--- config.mk ---
export PLATFORM = ihp-sg13g2
export DESIGN_NAME = uart_hex_decoder
export DESIGN_NICKNAME = d
export VERILOG_FILES = /design/src/rtl/uart_hex_decoder.sv
export SDC_FILE = /design/constraint.sdc
export NUM_CORES = 1
export LEC_CHECK = 0
export BUFFER_PORTS_ARGS = -buffer_cell sg13g2_buf_1
export CORE_ASPECT_RATIO = 1.4
export CORE_UTILIZATION = 57
export DETAILED_ROUTE_END_ITERATION = 12
export PLACE_DENSITY = 0.81
export SLEW_MARGIN = 20
export SYNTH_ARGS = -nofsm -noshare
export SYNTH_HDL_FRONTEND = slang
export SYNTH_SLANG_ARGS = --single-unit
--- constraint.sdc ---
create_clock -name i_clk -period 1.25 [get_ports i_clk]
set_input_delay 0.0625 -clock i_clk [delete_from_list [all_inputs] [get_ports i_clk]]
set_output_delay 0.0625 -clock i_clk [all_outputs]
set_load 0.05 [all_outputs]
--- src/rtl/uart_hex_decoder.sv ---
// ASCII hex command parser: accumulates lowercase hex digits from a UART byte
// stream and emits {code, value} words on command characters.
module uart_hex_decoder #(
    parameter logic [7:0] CHAR_WRITE = 8'h57,
    parameter logic [7:0] CHAR_READ  = 8'h52,
    parameter logic [7:0] CHAR_ADDR  = 8'h41,
    parameter logic [7:0] CHAR_RST   = 8'h5A
) (
    input  logic        i_clk,
    input  logic        i_reset,
    input  logic        i_rx_stb,
    input  logic [7:0]  i_rx_data,
    input  logic        i_busy,
    output logic        o_stb,
    output logic [33:0] o_word,
    output logic        o_err
);

    typedef enum logic {EMPTY, DIGITS} state_t;

    state_t      state_q, state_d;
    logic [31:0] acc_q, acc_d;
    logic [3:0]  cnt_q, cnt_d;
    logic        stb_d, err_d;
    logic [33:0] word_d;

    logic        is_digit, is_ignore, is_cmd, needs_digits, xfer;
    logic [3:0]  nibble;
    logic [1:0]  code;

    // Byte classification
    always_comb begin
        is_digit  = 1'b0;
        nibble    = 4'h0;
        if (i_rx_data >= 8'h30 && i_rx_data <= 8'h39) begin
            is_digit = 1'b1;
            nibble   = i_rx_data[3:0];
        end else if (i_rx_data >= 8'h61 && i_rx_data <= 8'h66) begin
            is_digit = 1'b1;
            nibble   = i_rx_data[3:0] + 4'd9;
        end
        is_ignore = (i_rx_data == 8'h20) || (i_rx_data == 8'h0D) || (i_rx_data == 8'h0A);

        is_cmd       = 1'b1;
        code         = 2'b00;
        needs_digits = 1'b0;
        if (i_rx_data == CHAR_WRITE) begin
            code         = 2'b00;
            needs_digits = 1'b1;
        end else if (i_rx_data == CHAR_READ) begin
            code = 2'b01;
        end else if (i_rx_data == CHAR_ADDR) begin
            code         = 2'b10;
            needs_digits = 1'b1;
        end else if (i_rx_data == CHAR_RST) begin
            code = 2'b11;
        end else begin
            is_cmd = 1'b0;
        end
    end

    // A pending word may be replaced only on the cycle it is taken
    assign xfer = o_stb & ~i_busy;

    always_comb begin
        state_d = state_q;
        acc_d   = acc_q;
        cnt_d   = cnt_q;
        stb_d   = xfer ? 1'b0 : o_stb;
        word_d  = o_word;
        err_d   = 1'b0;

        if (i_rx_stb) begin
            if (is_digit) begin
                acc_d   = {acc_q[27:0], nibble};
                cnt_d   = (cnt_q == 4'd8) ? 4'd8 : cnt_q + 4'd1;
                state_d = DIGITS;
            end else if (is_cmd) begin
                if (o_stb && !xfer) begin
                    err_d = 1'b1;
                end else if (needs_digits && state_q == EMPTY) begin
                    err_d = 1'b1;
                end else begin
                    word_d  = {code, (code == 2'b11) ? 32'h0 : acc_q};
                    stb_d   = 1'b1;
                    acc_d   = 32'h0;
                    cnt_d   = 4'd0;
                    state_d = EMPTY;
                end
            end else if (!is_ignore) begin
                acc_d   = 32'h0;
                cnt_d   = 4'd0;
                state_d = EMPTY;
                err_d   = 1'b1;
            end
        end
    end

    always_ff @(posedge i_clk or negedge i_reset) begin
        if (!i_reset) begin
            state_q <= EMPTY;
            acc_q   <= 32'h0;
            cnt_q   <= 4'd0;
            o_stb   <= 1'b0;
            o_word  <= 34'h0;
            o_err   <= 1'b0;
        end else begin
            state_q <= state_d;
            acc_q   <= acc_d;
            cnt_q   <= cnt_d;
            o_stb   <= stb_d;
            o_word  <= word_d;
            o_err   <= err_d;
        end
    end

endmodule

* Yosys cells after proc, flatten, opt, wreduce, memory -nomap -nowiden *
Cells that the tools add are included.

cells by class
  muxes and demuxes = 38
  order comparisons = 4
  reduce and logical (&&, ||, !) cells = 9
  bitwise gates (word level) = 6
  add/subtract/negate cells = 1
  equal/unequal tests = 11

operators with widths
  kind                 number
  $mux 32              6
  $eq 8x7->1 const B   4
  $mux 1               26
  $eq 8x4->1 const B   2
  $eq 8x6->1 const B   1
  $ge 8x6->1 const B   1
  $ge 8x7->1 const B   1
  $le 8x6->1 const B   1
  $le 8x7->1 const B   1
  $mux 2               4
  $mux 4               2
  $ne 3x3->1 const B   2
  $not 1->1            5
  $reduce_and 5->1     1
  $add 4x4->4 const B  1
  $logic_and 1x1->1    4
  $reduce_and 4->1     1
  $ne 3x2->1 const B   1
  $eq 2x2->1 const B   1
  $logic_or 1x1->1     2
  $and 1x1->1          1
  $logic_not 1->1      1

storage, ports and cells
  output and inout bits = 36
  word-level logic and storage cells = 74
  input port bits = 12
  flip-flop bits (word level) = 69

* Logic depth before layout (Yosys ltp) *
Gate-level depths: netlist of the first run.

  word-level depth = 10
  mapped depth = 9
  gate-level depth less buffers = 5

* Worst setup path after synthesis of the first run *
No wires, ideal clock.

  path kind = reg-to-reg
  start point = reg o_stb
  end point = reg state_q
  library setup time = 0.122 ns
  path buffers = 2
  clock period less this slack = 1.208 ns
  arrival time = 1.086 ns
  data required time = 1.128 ns
  slack = 0.042 ns
  cell stages (with the launch flop) = 8
  cells stage by stage = dfrbpq_1 -> and2_1 -> a22oi_1 -> o21ai_1 -> a221oi_1 -> buf_2 -> buf_4 -> mux2_1

on the way
  longest elaborated chain between the ends = 5

RTL lines
  what                            RTL line  text
  from (decl)                     14        output logic o_stb,
  from (signal assigned)          111       o_stb <= stb_d;
  $and 1x1->1                     63        assign xfer = o_stb & ~i_busy;
  $logic_not 1->1                 79        if (o_stb && !xfer) begin
  $logic_and 1x1->1 (*)           79
  $ne 3x3->1 (no line) (*)        n/a
  $reduce_and 4->1 (no line) (*)  n/a
  to (signal assigned)            108       state_q <= state_d;
  to (decl)                       21        state_t state_q, state_d;

Mark *: on every way between the ends. The rest lies on a longest branch, timed or not.
A chain may end at the register's enable or synchronous reset.

* Worst setup path after layout of the first run *
  start point = reg o_stb
  end point = reg acc_q[27]

on the way
  longest elaborated chain between the ends = 5

RTL lines
  what                            RTL line  text
  $and 1x1->1                     63
  $logic_not 1->1                 79
  $logic_and 1x1->1 (*)           79
  $ne 3x3->1 (no line) (*)        n/a
  $reduce_and 4->1 (no line) (*)  n/a
  to (signal assigned)            102       acc_q <= 32'h0;
  to (signal assigned)            109       acc_q <= acc_d;
  to (decl)                       22        logic [31:0] acc_q, acc_d;

Marks and branches as above.

==> results.txt, run 1 <==
The setup path with the least slack is of type flop to flop. The global-route total usage across every layer is 0.07982. STA classifies the critical path startpoint as a flop. The share of total power dissipated in the clock network is 0.332. The clock insertion delay at the later pin of the skew report came out at approximately 0.33 ns. The share of total power dissipated in combinational logic is 0.040. Once detailed placement completed, the half-perimeter wirelength came to ~7.9 mm. The number of nets with antenna violations after routing is 0. The remaining routing DRC violations came out at 0. The finished layout cell area came out at ~7400 um2. The placed standard-cell area came out at ~6800 um2. The Metal4 wirelength from detailed routing came out at ~520 um. The detail-routed via count per cell is between 5 and 6.

The internal portion of the total power is ~0.0041 W. The number of nets handed over by synthesis was around 320. The die is 122.9 um wide.

The worst ir drop on vdd is 3.804 mV. The fraction of final layout cells with drive strength greater than 1 is 0.1315. The floorplan step defined a die boundary enclosing 19410 um2. The design received a total of 0 well taps at floorplan. The post-synthesis area per instance is about 20 um2.

The number of pins exceeding their max-slew limit in the final report is 0. Routability-driven placement finished with a final weighted congestion of 0.5433. For this configuration, the core starts out at a cell density of 0.5829.

The clock skew after layout came out at between 0.003 and 0.004 ns. In this run, synthesis produced a sequential element count of 69. The total iterations of the first detailed-routing run came out at 4. Summed over all layers, the routed wires come to between 10 and 15 mm. After floorplanning, the core was divided into 32 placement rows.

The clock-pin slew reported for the worst setup and hold paths after clock tree synthesis came out at around 0.030 ns. For this design, the sink count on the clock tree is a little under 70. The worst endpoint data arrival time is about 1.4 ns.

The detailed router put a total of between 5 and 6 mm of wire on Metal2. The total CTS buffers came out at 17. The count of maximum capacitance violations came out at 0. The largest net degree at the start of global routing came out at 17. The design draws between 0.004 and 0.005 W. The total of warnings raised by yosys is 1. Derived from the worst setup path, the maximum achievable clock frequency is 821.2 MHz. STA classifies the critical path endpoint as a flop. The clock tree root buffer cell is buf_4. The final clock period utilization by the worst path is 0.9742. The number of max-fanout violations in the final report is 1. The final routed wire length divided by cell count is roughly 24 um. Counting I/O delays and the setup requirement, the final critical path takes between 1 and 1.5 ns. Of the total power, the share spent switching nets is 0.1476.

For this block, the initial DRC count from the detailed router was approximately 130. Headroom to the max-slew limit came out at 0.9043. The count of final hold-check violations came out at 0. The min-delay analysis places its worst path in the category input port to async pin. Setup violations remaining at the end of the flow were counted as 0.

The vertical die dimension is 158 um. The net count of the finished layout came out at about 430. After floorplanning, the core was sized to cover 10570 um2. The final reports fail on fanout limit. Among all flip-flop cells after synthesis, the most frequent one is dfrbpq_1. Of the synthesized area, sequential elements account for 0.5488. The number of standard cells after synthesis came out at roughly 310. The power spent charging and discharging nets came out at between 0.0007 and 0.0008 W.

The worst reg-to-reg path cell count is 7. The final standard cell utilization of the core came out at 0.6963. The number of antenna diodes in the final layout is 0. The power per unit of standard cell area came out at approximately 650 nW/um2. Summing over every cut layer, the via total after detailed routing is between 2000 and 2500. The number of global-route vias before repair is 2642.

The global-route wire length before repair came out at approximately 17 mm. Setup slack on the worst reg-to-reg path comes out at about 0.032 ns. For the pin with the worst max-slew slack, the measured transition is 0.2400 ns. The tightest hold path in the finished design has a slack of just over 0.1 ns. The total overflow reported by the global router is 0.

The critical register-to-register path startpoint is o_stb. The initial antenna violation count came to 0. The run finished, with violations left. The mapped cell area came out at about 6000 um2. The buffer depth of the longest clock path came out at 2. The depth of the CTS H-tree is 4.

The quantity of I/O buffers inserted on ports came out at 47. The synthesis-to-finish area growth is 19.44%. For this design the top-level I/O count stands at 48. The share of total power in sequential cells came out at 0.628. Setup repair after global routing could not meet its margin everywhere.

Along the worst path, the maximum fanout reaches 8. The total leakage power is approximately 250 nW. The synthesized netlist contains 30 unique library cells. TritonCTS built the clock tree. The routed length on Metal3 is about 4.1 mm. The data required time at the worst endpoint came out at about 1.5 ns.

The worst reg2reg path endpoint is acc_q[27].
[critical path, stage by stage (launching register included)]
cell and delay [ns]:
dfrbpq_2 0.19, and2_1 0.08, a22oi_1 0.10, o21ai_1 0.08, a221oi_1 0.21, buf_8 0.14
buf_4 0.12, mux2_1 0.18
[cells in the mapped netlist (3+ instances only)]
cell | instances | area [um2]
a22oi_1 | 3 | 32.55
buf_4 | 3 | 43.55
mux2_1 | 63 | 1143
nor2_1 | 34 | 246.8
nor3_1 | 3 | 27.22
o21ai_1 | 8 | 72.58
mux2_2 | 4 | 79.83
buf_2 | 4 | 36.29
inv_1 | 31 | 168.7
dfrbpq_1 | 69 | 3380
a21oi_1 | 32 | 290.3
buf_1 | 8 | 58.06
nand3_1 | 3 | 27.22
and2_1 | 11 | 99.79
nand2_1 | 8 | 58.06
buf_16 | 3 | 136.1
[routing by layer]
metal   GRT usage  part of all wire  vias up
Metal5          0            0.0018        -
Metal4   0.003024             0.050        3
Metal3     0.1107              0.39       81
Metal1          -                 -     1333
Metal2     0.2235              0.55     1078
[through the flow]
step	setup slack, ns	TNS (ns)	cells
floorplan	0.04229	0	306
global placement	-0.01570	-0.09087	396
detailed placement	-0.06733	-1.291	396
CTS	0.03204	0	426
global route	-0.04035	-0.1927	426
finish	0.03228	0	426
[timing repair]
item                       in CTS  in global routing
gates resized for setup         0                  7
hold buffers                    2                  0
hold endpoints to repair        2                  0
setup buffers                   0                  0
setup endpoints to repair       0                 20
[kinds of logic after synthesis]
kind of cell | after synthesis | share of synthesized area
AND/OR/NAND/NOR | 74 | 0.1046
flip-flops | 69 | 0.5488
AO/OA/AOI/OAI | 45 | 0.06861
buffers and inverters | 51 | 0.07953
multiplexers | 67 | 0.1985
[sequential cells by signal, indices dropped and copies added (netlist names)]
signal / flops
state_q: 1
o_err: 1
o_word: 34
o_stb: 1
acc_q: 32
[placed cells by master, fill, tap and decap left out, types with 2 or more instances in the layout]
cell / n
and3_1: 2
inv_1: 42
buf_8: 25
nand2_1: 8
a21oi_1: 32
nor2_1: 34
dlygate4sd3_1: 2
buf_1: 80
nor3_1: 3
buf_4: 10
nand4_1: 2
mux2_2: 4
nor4_1: 2
mux2_1: 63
o21ai_1: 8
and2_1: 11
buf_2: 12
a22oi_1: 3
nor2b_1: 2
nand3_1: 3
dfrbpq_1: 68
[power groups by stage]
stage                     Combinational [W]  Sequential, W  Clock (W)
after floorplan                   0.0000883        0.00304          0
after CTS                          0.000190        0.00300    0.00162
final                              0.000193        0.00300    0.00159
after global placement             0.000178        0.00303          0
after detailed placement           0.000185        0.00303          0
after global routing               0.000209        0.00300    0.00172
[worst max-delay path by stage]
stage	start	end	slack [ns]
floorplan	o_stb	state_q	0.04
global placement	i_rx_data[7]	o_word[27]	-0.02
detailed placement	i_rx_data[7]	o_word[1]	-0.07
CTS	o_stb	acc_q[6]	0.03
global route	o_stb	acc_q[27]	-0.04
finish	o_stb	acc_q[27]	0.03
[area by class of cell]
cell class | instances | area [um2]
Clock buffer | 17 | 391.9
Inverter | 31 | 168.7
Clock inverter | 11 | 59.88
Multi-Input combinational cell | 186 | 2290
Fill cell | 482 | 3210
Sequential cell | 69 | 3382
Timing Repair Buffer | 112 | 1065
(Power assumes the default switching activity.)
==> inputs of run 2 (changes only) <==
PLACE_DENSITY = 0.82   (was 0.81)
TNS_END_PERCENT = 5   (was unset)
==> run 2 against run 1 <==
  * The flow still finishes with violations (fanout limit)
  * Final area shrank 1.4%
  * Total power is 0.23% lower
  * Sequential share of layout area up 0.62 points
  * Critical endpoint is now acc_q[14]
  * Largest power group unchanged
==> results.txt, run 2 (synthesis gave the netlist of run 1 again) <==
The net count of the finished layout came out at around 420. In this run the worst hold path is classified as input port to async pin. The number of max-fanout violations in the final report was 1.

The count of inserted tapcells is 0. The most frequent standard cell in the layout excluding fill and tap cells is buf_1. The detail-routed via count per cell came out at roughly 6. STA classifies the critical path startpoint as a flop. The die is around 120 um wide. The number of fillers in the final layout came out at between 400 and 500.

The largest single stage delay on the critical path is 0.21 ns. The highest achievable clock rate is roughly 850 MHz. The total inserted antenna cells is 0. In this run the power density over the cells is about 660 nW/um2. The global-route wire length before repair came out at 16.40 mm. Of all nets on the critical path, the largest fanout is 7. Summing all non-filler instances in the final layout gives an area of a little over 7000 um2. The remaining routing DRC violations is 0. The flow ran to the end, but the final reports show violations.

The critical path is of the flop to flop type. Once detail routing completed, the nets flagged for antenna violations numbered 0. The total vias in the final route is roughly 2500.

The clock insertion delay at the later pin of the skew report is around 0.33 ns. The sequential cell area in the final layout is 3380 um2. Setup repair after global routing left no endpoint under its margin. The total CTS buffers came out at 17. The largest net degree at the start of global routing is 17.

The number of pins exceeding their max-slew limit in the final report is 0. After detailed routing, the average wire length per cell comes to 23.56 um. The depth of the CTS H-tree came out at 4. Traced cell by cell, the critical path runs through and2_1 > a22oi_1 > o21ai_1 > a221oi_1 > buf_8 > buf_2 > mux2_1.

The routed wire length came out at roughly 9.9 mm. The clock skew after layout is between 0.004 and 0.005 ns. The Metal4 usage in global routing is 0.004788. In this run the clock root is driven by a buf_4. The final reports fail on fanout limit. In the final layout, the registers with the most flip-flops are o_word x34, acc_q x32. At the worst endpoint, the arrival time is about 1.4 ns. The multi-input gate area in the final layout came out at around 2300 um2. No sink is reached through more buffers than the 2 on the longest clock path. The initial antenna violation count came out at 0. The total overflow reported by the global router came out at 0. The flip-flop count of the largest register, all copies and words added is 34. The top cell types in the final layout, fill and taps aside, are buf_1, dfrbpq_1, mux2_1. The floorplan step set the die height to between 150 and 200 um. The post-route minimum period came out at roughly 1.2 ns. o_word holds more flip-flops than any other register. The number of setup buffers added after CTS came out at 0. The quantity of I/O buffers inserted on ports came out at 47. The detailed-placement wirelength estimate came out at between 7 and 8 mm. The fraction of final layout cells with drive strength greater than 1 came out at 0.1146.

The overall die area came out at a little under 20000 um2. The total iterations of the first detailed-routing run is 4. The placer's final routability congestion estimate came out at around 0.55.

The Metal3 track demand over resource in global routing is 0.1058. The Metal2 routing resource usage after global routing came out at 0.2097. The effective utilization at floorplan is 0.5829. The top-level I/O count is between 40 and 50. The global-route total usage across every layer is 0.07587. The count of final hold-check violations is 0. The TritonCTS sink count came out at 69.

The area growth from synthesis to layout is 17.79%. STA classifies the critical path endpoint as a flop. The design draws between 0.004 and 0.005 W. Among all stages on the critical path, the largest delay is contributed by a221oi_1. The number of global-route vias before repair was around 2600. The family of cells with the greatest summed delay on the critical path is compound AO/OA/AOI/OAI gates. The placed standard-cell area is around 6800 um2. The total core area is roughly 11000 um2.

The global routing stage identified its most utilized layer as Metal2. In the finished design, the share of the clock period the worst path needs comes to 0.9466. The worst slew margin relative to its limit is 0.9086.

TritonCTS built the clock tree. The sum of buffers and inverters on the critical path came out at 2. The data required time at the worst endpoint is between 1 and 1.5 ns. The total leakage power came out at approximately 260 nW. Setup violations remaining at the end of the flow were counted as 0.

Across the run, the number of max-cap violations was 0. The count of standard-cell rows came out at 32. Across the VDD grid, the largest voltage drop is about 15 mV. The clock-pin slew reported for the worst setup and hold paths after clock tree synthesis came out at roughly 0.03 ns.

The transition time of the tightest slew-check pin is 0.2291 ns. For this block, the initial DRC count from the detailed router was roughly 110.
==> run 2: cell types whose count changed in the layout (fill, tap and decap cells not counted), sizes merged <==
cell,before,now
buf,127,120
==> run 2: final timing paths <==
check	startpoint	to	slack (ns)	cells after the start
hold / removal	i_reset	acc_q[16]	0.07	1
setup reg to reg	o_stb	acc_q[14]	0.07	7
min in group i_clk	i_rx_data[0]	acc_q[1]	0.16	5
hold reg to reg	o_word[7]	o_word[7]	0.31	1
max in group asynchronous	i_reset	o_word[4]	0.83	3
setup / recovery	o_stb	acc_q[14]	0.07	7
==> run 2: what timing repair did <==
item,4_1_cts,5_1_grt
gates resized for setup,0,3
endpoints found under the hold margin,2,0
hold buffers,2,0
endpoints found under the setup margin,0,12
==> run 2: layer usage <==
layer	vias to the layer above	wire length (um)
Metal5	-	2
Metal4	2	373
Metal3	70	3925
Metal2	1084	5571
Metal1	1301	-
==> run 2: power by group <==
group | switching, W | internal (W) | total (W)
Clock | 0.000601 | 0.000989 | 0.00159
Combinational | 0.0000986 | 0.0000817 | 0.000180
Sequential | 0.00000441 | 0.00300 | 0.00300
==> run 2: metrics by stage <==
stage / TNS (ns) / hold WS [ns] / utilization / worst slack [ns] / std cells
2_1_floorplan: 0 / 0.1595 / - / 0.04229 / 306
3_3_place_gp: -0.3496 / 0.2701 / 0.6396 / -0.02200 / 389
3_5_place_dp: -1.226 / 0.2757 / 0.6396 / -0.04854 / 389
4_1_cts: 0 / 0.05699 / 0.6854 / 0.03908 / 419
5_1_grt: 0 / 0.05058 / 0.6866 / 0.0007724 / 419
6_report: 0 / 0.06690 / 0.6866 / 0.06676 / 419
==> run 2: area by class of cell <==
class                      count  area share
inverter                      31     0.02326
timing repair buffer         105      0.1330
clock inverter                11    0.008252
clock buffer                  17     0.05401
multi-input combinational    186      0.3156
sequential                    69      0.4659
